--- src/rtl/alu_issue_stage.sv ---
// alu_issue_stage: two-stage issue/execute stage in front of a 32-bit yAlu.
//
// Accepts decoded RISC-V R-type (OP) and I-type (OP-IMM) ALU instructions on
// a valid/ready handshake. Translates opcode/funct3/funct7 into the 3-bit
// yAlu op code and registers operands into S1. The yAlu datapath evaluates
// combinationally on S1, and its result is registered into S2 for the
// downstream valid/ready handshake. Unsupported encodings are flagged, flow
// through the pipe and return result 0. Completed output transfers are
// counted in `retired`.
//
// Ports:
//   clk, reset        rising-edge clock, asynchronous active-high reset
//   in_valid/in_ready upstream handshake
//   in_opcode         instruction[6:0]
//   in_funct3         instruction[14:12]
//   in_funct7         instruction[31:25]
//   in_rs1, in_rs2    register operand values
//   in_imm            instruction[31:20], raw (sign-extended here)
//   out_valid/ready   downstream handshake
//   out_result        ALU result (0 for illegal instructions)
//   out_zero          result equals zero
//   out_illegal       instruction was not a supported ALU op
//   retired           wrapping count of completed output transfers
module alu_issue_stage #(
  parameter int unsigned W     = 32,
  parameter int unsigned CNT_W = 16
) (
  input  logic             clk,
  input  logic             reset,
  input  logic             in_valid,
  output logic             in_ready,
  input  logic [6:0]       in_opcode,
  input  logic [2:0]       in_funct3,
  input  logic [6:0]       in_funct7,
  input  logic [W-1:0]     in_rs1,
  input  logic [W-1:0]     in_rs2,
  input  logic [11:0]      in_imm,
  output logic             out_valid,
  input  logic             out_ready,
  output logic [W-1:0]     out_result,
  output logic             out_zero,
  output logic             out_illegal,
  output logic [CNT_W-1:0] retired
);

  localparam logic [6:0] OpcR     = 7'b0110011;
  localparam logic [6:0] OpcI     = 7'b0010011;
  localparam logic [6:0] Funct7Z  = 7'b0000000;
  localparam logic [6:0] Funct7Alt = 7'b0100000;

  // yAlu op codes: bit 2 inverts b and injects carry-in, bits [1:0] select.
  localparam logic [2:0] AluAnd = 3'b000;
  localparam logic [2:0] AluOr  = 3'b001;
  localparam logic [2:0] AluAdd = 3'b010;
  localparam logic [2:0] AluSub = 3'b110;

  // ---------------------------------------------------------------------------
  // Decode (input cycle)
  // ---------------------------------------------------------------------------
  logic         dec_is_r;
  logic         dec_is_i;
  logic         dec_illegal;
  logic [2:0]   dec_op;
  logic [W-1:0] dec_b;

  always_comb begin
    dec_is_r    = (in_opcode == OpcR);
    dec_is_i    = (in_opcode == OpcI);
    dec_op      = AluAnd;
    dec_illegal = 1'b0;

    unique case (in_funct3)
      3'b000: dec_op = (dec_is_r && (in_funct7 == Funct7Alt)) ? AluSub : AluAdd;
      3'b110: dec_op = AluOr;
      3'b111: dec_op = AluAnd;
      default: dec_illegal = 1'b1;
    endcase

    if (!dec_is_r && !dec_is_i) begin
      dec_illegal = 1'b1;
    end
    // Only R-type constrains funct7; for OP-IMM those bits are immediate.
    if (dec_is_r && (in_funct7 != Funct7Z) && (in_funct7 != Funct7Alt)) begin
      dec_illegal = 1'b1;
    end
    if (dec_illegal) begin
      dec_op = AluAnd;
    end

    dec_b = dec_is_r ? in_rs2 : {{(W-12){in_imm[11]}}, in_imm};
  end

  // ---------------------------------------------------------------------------
  // Pipeline control
  // ---------------------------------------------------------------------------
  logic s1_valid;
  logic s2_valid;
  logic s2_load;
  logic s1_moves;
  logic s1_load;
  logic accept;
  logic out_xfer;

  always_comb begin
    s2_load  = !s2_valid || out_ready;
    s1_moves = s1_valid && s2_load;
    s1_load  = !s1_valid || s1_moves;
    // Held low while reset is asserted so the handshake reads 0 during reset.
    in_ready = s1_load && !reset;
    accept   = in_valid && in_ready;
    out_xfer = s2_valid && out_ready;
  end

  // ---------------------------------------------------------------------------
  // Stage S1: operands, op code, illegal flag
  // ---------------------------------------------------------------------------
  logic [W-1:0] s1_a;
  logic [W-1:0] s1_b;
  logic [2:0]   s1_op;
  logic         s1_illegal;

  always_ff @(posedge clk or posedge reset) begin
    if (reset) begin
      s1_valid   <= 1'b0;
      s1_a       <= '0;
      s1_b       <= '0;
      s1_op      <= '0;
      s1_illegal <= 1'b0;
    end else if (s1_load) begin
      s1_valid <= accept;
      if (accept) begin
        s1_a       <= in_rs1;
        s1_b       <= dec_b;
        s1_op      <= dec_op;
        s1_illegal <= dec_illegal;
      end
    end
  end

  // ---------------------------------------------------------------------------
  // yAlu datapath, combinational on S1
  // ---------------------------------------------------------------------------
  logic [W-1:0] alu_bb;
  logic [W-1:0] alu_sum;
  logic [W-1:0] alu_z;
  logic         alu_ex;

  always_comb begin
    alu_bb  = s1_op[2] ? ~s1_b : s1_b;
    // Carry-out of the adder is intentionally dropped (modulo 2^W).
    alu_sum = s1_a + alu_bb + {{(W-1){1'b0}}, s1_op[2]};
    unique case (s1_op[1:0])
      2'b00:   alu_z = s1_a & alu_bb;
      2'b01:   alu_z = s1_a | alu_bb;
      2'b10:   alu_z = alu_sum;
      default: alu_z = {{(W-1){1'b0}}, alu_sum[W-1]};  // slt
    endcase
    alu_ex = (alu_z == '0);
  end

  // ---------------------------------------------------------------------------
  // Stage S2: result, zero, illegal; retired counter
  // ---------------------------------------------------------------------------
  logic [W-1:0]     s2_result;
  logic             s2_zero;
  logic             s2_illegal;
  logic [CNT_W-1:0] cnt_q;

  always_ff @(posedge clk or posedge reset) begin
    if (reset) begin
      s2_valid   <= 1'b0;
      s2_result  <= '0;
      s2_zero    <= 1'b0;
      s2_illegal <= 1'b0;
    end else if (s2_load) begin
      s2_valid <= s1_valid;
      // Data only changes when a new entry arrives, keeping an idle output quiet.
      if (s1_valid) begin
        s2_result  <= s1_illegal ? '0 : alu_z;
        s2_zero    <= s1_illegal ? 1'b1 : alu_ex;
        s2_illegal <= s1_illegal;
      end
    end
  end

  always_ff @(posedge clk or posedge reset) begin
    if (reset) begin
      cnt_q <= '0;
    end else if (out_xfer) begin
      cnt_q <= cnt_q + 1'b1;
    end
  end

  assign out_valid   = s2_valid;
  assign out_result  = s2_result;
  assign out_zero    = s2_zero;
  assign out_illegal = s2_illegal;
  assign retired     = cnt_q;

endmodule

--- config.mk ---
export PLATFORM = asap7
export DESIGN_NAME = alu_issue_stage
export DESIGN_NICKNAME = d
export VERILOG_FILES = /design/src/rtl/alu_issue_stage.sv
export SDC_FILE = /design/constraint.sdc
export NUM_CORES = 1
export LEC_CHECK = 0
export BUFFER_PORTS_ARGS = -buffer_cell BUFx4_ASAP7_75t_R
export CAP_MARGIN = 20
export CORE_ASPECT_RATIO = 0.75
export CORE_UTILIZATION = 65
export CORNER = TC
export DETAILED_ROUTE_END_ITERATION = 10
export GPL_TIMING_DRIVEN = 0
export PLACE_DENSITY = 0.85
export SLEW_MARGIN = 15
export SYNTH_ARGS = -nofsm -noshare
export SYNTH_HDL_FRONTEND = slang
export SYNTH_SLANG_ARGS = --single-unit
--- constraint.sdc ---
# times in ps, capacitances in fF
create_clock -name clk -period 1270 [get_ports clk]
set_input_delay 127 -clock clk [delete_from_list [all_inputs] [get_ports clk]]
set_output_delay 127 -clock clk [all_outputs]
set_load 3 [all_outputs]
==> results.json, run 1 <==
{
  "fp-row-count": 51,
  "cts-root-buf": "BUFx4",
  "ctsLongestPathBuffers": 2,
  "arrival_ps": 879,
  "worst_slew_pin_slew_ps": 122,
  "syn_avg_cell_area_um2": 0.125,
  "core_um2": 257,
  "rsz0062_at_grt": "no",
  "synthArstFlopShare_pct": 100,
  "final_core_util_pct": 77.6,
  "fp.dieW_um": 20.7,
  "ys_ff_latch": 120,
  "grt_usage_pct": 15.2,
  "wl_m3_um": 1770,
  "hold_viol": 0,
  "drc": 0,
  "synth-seq-area-share_pct": 26.8,
  "cts_setup_buffers": 0,
  "die_h_um": 16,
  "max_stage_delay_ps": 87,
  "cpMostUsedCell": "AND2x2",
  "finalSetupViolCount": 0,
  "yosysTopAreaCell": "DFFASRHQNx1",
  "synth_area_um2": 170,
  "synth.yosys.warnings": 1,
  "clock-sinks": 120,
  "cts_hold_buffers": 0,
  "cts_tree": "built",
  "synth_area_leaders": "DFFASRHQNx1 (27%), XNOR2x2 (6.6%), OA211x2 (4.9%)",
  "num_antenna_cells": 0,
  "firstDrtPassIters": 5,
  "die_area_um2": 331,
  "ir_worst_vdd_v": 0.00107,
  "grt_pass1_vias": 11900,
  "grt_max_degree": 47,
  "antenna_left": 0,
  "cpMaxStageDelayCell": "DFFASRHQNx1",
  "startpoint_type": "flop",
  "p_leak_nw": 160,
  "drive_gt1_share_pct": 42.7,
  "tns_ps": 0,
  "critPathKind": "reg2reg",
  "finalNetCount": 1743,
  "via_per_inst": 7.91,
  "cap_violations": 0,
  "cp_max_fo": 10,
  "max-slew-margin-rel_pct": 62.0,
  "fin_skew_ps": 6.74,
  "p_per_area_nw_per_um2": 2630,
  "wire_per_inst_um": 2.39,
  "cts_buffers": 17,
  "gp_congestion": 0.643,
  "layout_commonest_cell": "INVx1",
  "postCtsResizedCells": 0,
  "grt_first_pass_wirelength_um": 6410,
  "fmax_mhz": 1230,
  "final_cell_mix": "INVx1 (179), BUFx4 (149), DFFASRHQNx1 (120), TIEHIx1 (120), BUFx2 (92)",
  "start_util_pct": 66.2,
  "required_ps": 1334,
  "gr-total-overflow": 0,
  "slew_viol_final": 0,
  "netlist.area_leader.share_pct": 26.8,
  "synth_cell_type_count": 47,
  "routed-wl-m4_um": 829,
  "period_needed_ps": 816,
  "syn2layout_area_growth_pct": 17.1,
  "ys.flop_type": "DFFASRHQNx1",
  "hold_class": "reg2reg",
  "via_count": 13900,
  "dp_hpwl_um": 3460,
  "outcome": "completed",
  "worstPathCellList": "BUFx6f, BUFx12f, BUFx4f, BUFx3, BUFx2, AND2x2, AO21x1, FAx1, INVx1, NAND2x1, MAJx2, AO32x1, AOI211x1, OA211x2, OA22x2, AND4x1, AND2x2, AND5x2, AND5x1, AO32x2",
  "synthCells": 1357,
  "crit_path_end_kind": "flop",
  "port_buffers": 148,
  "wl_um": 4190,
  "drtIter0Drc": 405,
  "clk_latency_ps": 86,
  "fin_crit_sh_pct": 64.2,
  "clkTransAtPathRegs_ps": 15,
  "io_pins": 149,
  "htree_levels": 4,
  "m2_length_um": 1520
}
## final timing paths
check	slack (ps)	cells past startpoint	end	from
hold reg to reg	57	1	out_result[27]	out_result[27]
setup / recovery	454	20	out_zero	s1_op[2]
max in group asynchronous	1064	4	s1_a[24]	reset
setup reg to reg	454	20	out_zero	s1_op[2]
min in group asynchronous	62	2	retired[7]	reset
hold / removal	57	1	out_result[27]	out_result[27]
## per-layer routing
metal | track usage, % | up-vias | share of wire, %
M7 | 0 | - | 0
M4 | 6.63 | 100 | 20
M5 | 1.98 | 6 | 1.6
M2 | 39.7 | 7338 | 36
M3 | 26.5 | 1333 | 42
M6 | 0 | 0 | 0.12
M1 | - | 5129 | -
## final cells by class
class	instances	area [um^2]
multi-input cells	952	108
fillers	1333	57.6
flip-flops and latches	120	45.5
repair buffers	150	16.0
inverters	182	8.03
plain buffers	102	8.00
tie cells	120	5.25
clock buffers	23	4.40
well taps	102	2.97
clock inverters	6	0.467
## synth_stat cells (47+ instances only)
library cell and n:
AND2x2 47, AOI21x1 50, BUFx2 91, DFFASRHQNx1 120, INVx1 180, NAND2x1 78
NOR2x1 48, OA211x2 71, OA21x2 80, OR2x2 64, OR3x1 84, XNOR2x2 70
## kinds of logic after synthesis
family                   count (synthesis)  synth area share [%]
XOR/XNOR                               103                  9.76
AND/OR/NAND/NOR                        425                  23.3
other                                    1                0.0257
adder cells (fa/ha/maj)                 34                  2.67
buffers and inverters                  284                  9.42
AO/OA/AOI/OAI                          390                  28.0
flip-flops                             120                  26.8
## report_power, final
group / switching (mW) / internal, mW / leakage (nW)
sequential: 0.0126 / 0.104 / 20.7
combinational: 0.147 / 0.140 / 132
clock: 0.0475 / 0.0726 / 7.01
## worst max-delay path, delay by kind of cell (launching register included)
family                   cells  cell delay [ps]
adder cells (fa/ha/maj)      2               67
AND/OR/NAND/NOR              6              199
AO/OA/AOI/OAI                6              225
buffers and inverters        6              201
flip-flops                   1               87
## registers in the layout (all words and copies together) (netlist names)
register / flops
s1_a: 32
out_zero: 1
out_valid: 1
s1_op: 3
s1_b: 32
s1_valid: 1
s1_illegal: 1
retired: 16
out_illegal: 1
out_result: 32
## through the flow
| stage | cell area, um^2 | setup slack (ps) | power [mW] | instances | hold slack (ps) |
|---|---|---|---|---|---|
| 2_1_floorplan | 175 | 555 | 0.357 | 1476 | 54.7 |
| 5_1_grt | 199 | 444 | 0.538 | 1757 | 57.5 |
| 3_3_place_gp | 193 | 390 | 0.396 | 1726 | 57.0 |
| 4_1_cts | 199 | 467 | 0.520 | 1757 | 56.7 |
| 3_5_place_dp | 194 | 471 | 0.401 | 1728 | 57.1 |
| 6_report | 199 | 454 | 0.524 | 1757 | 56.6 |
Note: power is estimated with default switching activity, not from simulation.
==> run 2, diff against run 1 <==
CORE_UTILIZATION = 60   (was 65)
PLACE_DENSITY = 0.79   (was 0.85)
clock period = 848 ps   (was 1270 ps; I/O delays follow)
==> results.json, run 2 (same netlist as run 1, synthesis figures left out) <==
{
  "outcome": "completed",
  "fin_skew_ps": 7.07,
  "fp-row-count": 53,
  "cts_hold_buffers": 0,
  "dp_hpwl_um": 3510,
  "place_area_um2": 194,
  "cts-root-buf": "BUFx4",
  "r2r-end": "out_zero",
  "fillers": 1513,
  "use_m3_pct": 23.9,
  "drive_gt1_share_pct": 42.8,
  "required_ps": 914,
  "start_util_pct": 61.2,
  "port_buffers": 148,
  "drc": 0,
  "wire_per_inst_um": 2.39,
  "critPathKind": "reg2reg",
  "final_cell_mix": "INVx1 (179), BUFx4 (149), DFFASRHQNx1 (120), TIEHIx1 (120), BUFx2 (92)",
  "ir_worst_vdd_v": 0.00155,
  "postCtsResizedCells": 0,
  "crit_path_end_kind": "flop",
  "m4_usage_pct": 6.77,
  "die_h_um": 16.6,
  "die_area_um2": 355,
  "grt_pass1_vias": 11800,
  "wl_um": 4210,
  "p_leak_nw": 160,
  "timing.rr.start": "s1_op[2]",
  "gp_congestion": 0.642,
  "grt_max_degree": 51,
  "busiest_layer": "M2",
  "power_mw": 0.780,
  "max-slew-margin-rel_pct": 59.4,
  "cts_setup_buffers": 0,
  "tns_ps": 0,
  "arrival_ps": 887,
  "io_pins": 149,
  "syn2layout_area_growth_pct": 17.3,
  "antenna_left": 0,
  "clkTransAtPathRegs_ps": 15,
  "final_area_um2": 199,
  "cts_buffers": 17,
  "seqCellArea_um2": 45.5,
  "startpoint_type": "flop",
  "htree_levels": 4,
  "worst_slew_pin_slew_ps": 130,
  "hold_class": "in2async",
  "core_um2": 277,
  "layout_commonest_cell": "INVx1",
  "r2r_slack_ps": 27,
  "rr_worst_depth": 20,
  "clk_latency_ps": 88,
  "grt_use_m2_pct": 37.7,
  "period_needed_ps": 821,
  "cts_tree": "built",
  "cpMostUsedCell": "AND2x2",
  "cpMaxStageDelayCell": "DFFASRHQNx1",
  "worstPathCellList": "BUFx6f, BUFx12f, BUFx4f, BUFx3, BUFx2, AND2x2, AO21x1, FAx1, INVx1, NAND2x1, MAJx2, AO32x1, AOI211x1, OA211x2, OA22x2, AND4x1, AND2x2, AND5x2, AND5x1, AO32x2",
  "grt_usage_pct": 14.2,
  "p_per_area_nw_per_um2": 3920,
  "multi_input_area_um2": 108,
  "slew_viol_final": 0,
  "num_antenna_cells": 0,
  "drtIter0Drc": 370,
  "firstDrtPassIters": 4,
  "fmax_mhz": 1220,
  "max_stage_delay_ps": 86,
  "gr-total-overflow": 0,
  "via_count": 13800,
  "finalSetupViolCount": 0,
  "rsz0062_at_grt": "no",
  "ctsLongestPathBuffers": 2,
  "hold_viol": 0,
  "via_per_inst": 7.84,
  "cp_max_fo": 10,
  "grt_first_pass_wirelength_um": 6390,
  "fin_crit_sh_pct": 96.8,
  "fp.dieW_um": 21.4,
  "cap_violations": 0,
  "finalNetCount": 1743,
  "clock-sinks": 120
}
[run 2: critical path, delay by kind of cell (launching register included)]
| kind | cells | cell delay, ps |
|---|---|---|
| AOI/OAI and AO/OA | 6 | 230 |
| and+or+nand+nor | 6 | 200 |
| buffers and inverters | 6 | 199 |
| DFF | 1 | 86 |
| adders and majority gates | 2 | 66 |
[run 2: where the power goes]
part	internal, mW	switching [mW]
clock network	0.0988	0.0780
registers	0.156	0.0186
logic	0.209	0.220
total	0.464	0.316
[run 2: layout make-up]
cell class                      count  area share [%]
Buffer                            102            4.02
Multi-Input combinational cell    952            54.4
Tap cell                          106            1.55
Timing Repair Buffer              150            8.02
Clock buffer                       20            1.90
Tie cell                          120            2.63
Inverter                          182            4.03
Clock inverter                     12           0.673
Sequential cell                   120            22.8
[run 2: metrics by stage]
| stage | hold slack (ps) | util [%] | std cells | worst slack, ps |
|---|---|---|---|---|
| 2_1_floorplan | 54.7 | - | 1476 | 144 |
| 3_3_place_gp | 57.0 | 69.7 | 1730 | 8.28 |
| 3_5_place_dp | 57.1 | 70.0 | 1732 | 45.2 |
| 4_1_cts | 16.1 | 71.9 | 1764 | 41.0 |
| 5_1_grt | 12.9 | 71.9 | 1764 | 16.1 |
| 6_report | 16.8 | 71.9 | 1764 | 27.3 |
[run 2: how the worst max path moves through the flow]
stage | from | to | depth (start not counted)
finish | s1_op[2] | out_zero | 20
global route | s1_op[2] | out_zero | 20
CTS | s1_op[2] | out_zero | 20
detailed placement | s1_op[2] | out_zero | 20
global placement | reset | s1_a[6] | 7
floorplan | s1_op[2] | out_zero | 20
[run 2: routing by layer]
layer	routed length [um]	vias up	share of wire (%)
M1	-	5133	-
M2	1600	7309	38
M3	1730	1275	41
M4	794	103	19
M5	74	4	1.8
M6	4	0	0.095
M7	0	-	0
==> run 3, diff against run 2 <==
BUFFER_PORTS_ARGS = -buffer_cell BUFx2_ASAP7_75t_R   (was -buffer_cell BUFx4_ASAP7_75t_R)
CORE_UTILIZATION = 55   (was 60)
PLACE_DENSITY = 0.76   (was 0.79)
clock period = 699 ps   (was 848 ps; I/O delays follow)
==> results.json, run 3 (same netlist as run 1, synthesis figures left out) <==
{
  "outcome": "completed",
  "rsz0062_at_grt": "no",
  "die_h_um": 17.2,
  "cap_violations": 0,
  "fillers": 1729,
  "timing.rr.start": "s1_op[2]",
  "fin_crit_sh_pct": 95.9,
  "ir_worst_vdd_v": 0.00170,
  "drtIter0Drc": 409,
  "slew_viol_final": 0,
  "die_area_um2": 384,
  "port_buffers": 148,
  "finalSetupViolCount": 0,
  "cts-root-buf": "BUFx4",
  "wl_um": 4270,
  "dp_hpwl_um": 3540,
  "r2r-end": "out_zero",
  "place_area_um2": 190,
  "start_util_pct": 55.5,
  "wire_per_inst_um": 2.40,
  "startpoint_type": "flop",
  "layout_commonest_cell": "BUFx2",
  "final_core_util_pct": 64.0,
  "grt_usage_pct": 13.3,
  "gp_congestion": 0.625,
  "holdPathEnd": "s1_a[26]",
  "fp-row-count": 56,
  "p_per_area_nw_per_um2": 4850,
  "grt_pass1_vias": 12000,
  "final_area_um2": 196,
  "hold_viol": 0,
  "antenna_left": 0,
  "clock-sinks": 120,
  "arrival_ps": 736,
  "max-slew-margin-rel_pct": 69.5,
  "drc": 0,
  "required_ps": 765,
  "clkTransAtPathRegs_ps": 16,
  "num_antenna_cells": 0,
  "fmax_mhz": 1490,
  "via_per_inst": 7.82,
  "hold_class": "in2reg",
  "syn2layout_area_growth_pct": 15.4,
  "period_needed_ps": 671,
  "rr_worst_depth": 19,
  "grt_first_pass_wirelength_um": 6500,
  "critPathKind": "reg2reg",
  "fin_skew_ps": 6.93,
  "r2r_slack_ps": 28,
  "power_mw": 0.950,
  "drive_gt1_share_pct": 43.1,
  "final_cell_mix": "BUFx2 (246), INVx1 (179), DFFASRHQNx1 (120), TIEHIx1 (120), OR3x1 (84)",
  "htree_levels": 4,
  "firstDrtPassIters": 4,
  "gr-total-overflow": 0,
  "io_pins": 149,
  "p_leak_nw": 152,
  "grt_max_degree": 49,
  "worst_slew_pin_slew_ps": 97.6,
  "finalNetCount": 1754,
  "clk_latency_ps": 87,
  "cts_buffers": 17,
  "ctsLongestPathBuffers": 2,
  "worst_slack_ps": 28.4,
  "core_um2": 306,
  "cp_max_fo": 28,
  "hp-start": "in_rs1[26]",
  "crit_path_end_kind": "flop",
  "hold_depth": 2,
  "via_count": 13900,
  "cts_tree": "built",
  "fp.dieW_um": 22.3,
  "dp_slack_ps": -90.1
}
run 3: critical path, cell delays in order, from the launching register on:
cell and delay (ps):
DFFASRHQNx1 64, BUFx6f 31, BUFx12f 26, BUFx6f 33, AND2x2 26, AO21x1 30
FAx1 36, INVx1 21, NAND2x1 24, MAJx2 34, AO32x1 32, AOI211x1 43
BUFx3 38, OA21x2 29, INVx1 12, OA21x2 26, AND4x1 32, AND4x1 31
AND5x1 36, AO32x2 28
run 3: area by class of cell:
cell class	count	area [um^2]	area share, %
multi-input cells	952	108	55.3
flip-flops and latches	120	45.5	23.2
repair buffers	163	12.7	6.48
inverters	182	8.03	4.10
plain buffers	100	7.87	4.02
tie cells	120	5.25	2.68
clock buffers	23	4.37	2.23
well taps	112	3.27	1.67
clock inverters	9	0.758	0.387
run 3: worst max path at each step:
stage,endpoint,slack [ps],startpoint,cells past startpoint
2_1_floorplan,out_zero,3,s1_op[2],20
3_3_place_gp,s1_a[5],-122,reset,7
3_5_place_dp,out_zero,-90,s1_op[2],20
4_1_cts,out_zero,6,s1_op[2],20
5_1_grt,out_zero,4,s1_op[2],19
6_report,out_zero,28,s1_op[2],19
run 3: stage by stage:
stage	std cells	hold slack, ps	TNS (ps)
final	1781	4.87	0
after global placement	1736	57.0	-6980
after CTS	1775	1.45	0
after floorplan	1476	54.7	0
after global routing	1781	0.151	0
after detailed placement	1738	57.5	-171
run 3: where the power goes:
part	internal, mW	total, mW	switching, mW	leakage, nW
combinational	0.249	0.517	0.268	124
sequential	0.189	0.211	0.0225	20.7
clock	0.133	0.222	0.0887	7.30
run 3: what timing repair did:
action / 4_1_cts / 5_1_grt
pin swaps: 2 / 1
endpoints found under the hold margin: 20 / 5
setup buffers: 4 / 2
resized for setup: 2 / 0
endpoints found under the setup margin: 4 / 1
hold buffers: 2 / 5
run 3: routing by layer:
| layer | wire length [um] | up-vias | GRT usage (%) |
|---|---|---|---|
| M4 | 710 | 99 | 6.57 |
| M5 | 61 | 2 | 1.76 |
| M6 | 0 | 0 | 0 |
| M1 | - | 5159 | - |
| M7 | 0 | - | 0 |
| M2 | 1690 | 7511 | 34.2 |
| M3 | 1810 | 1165 | 23.3 |
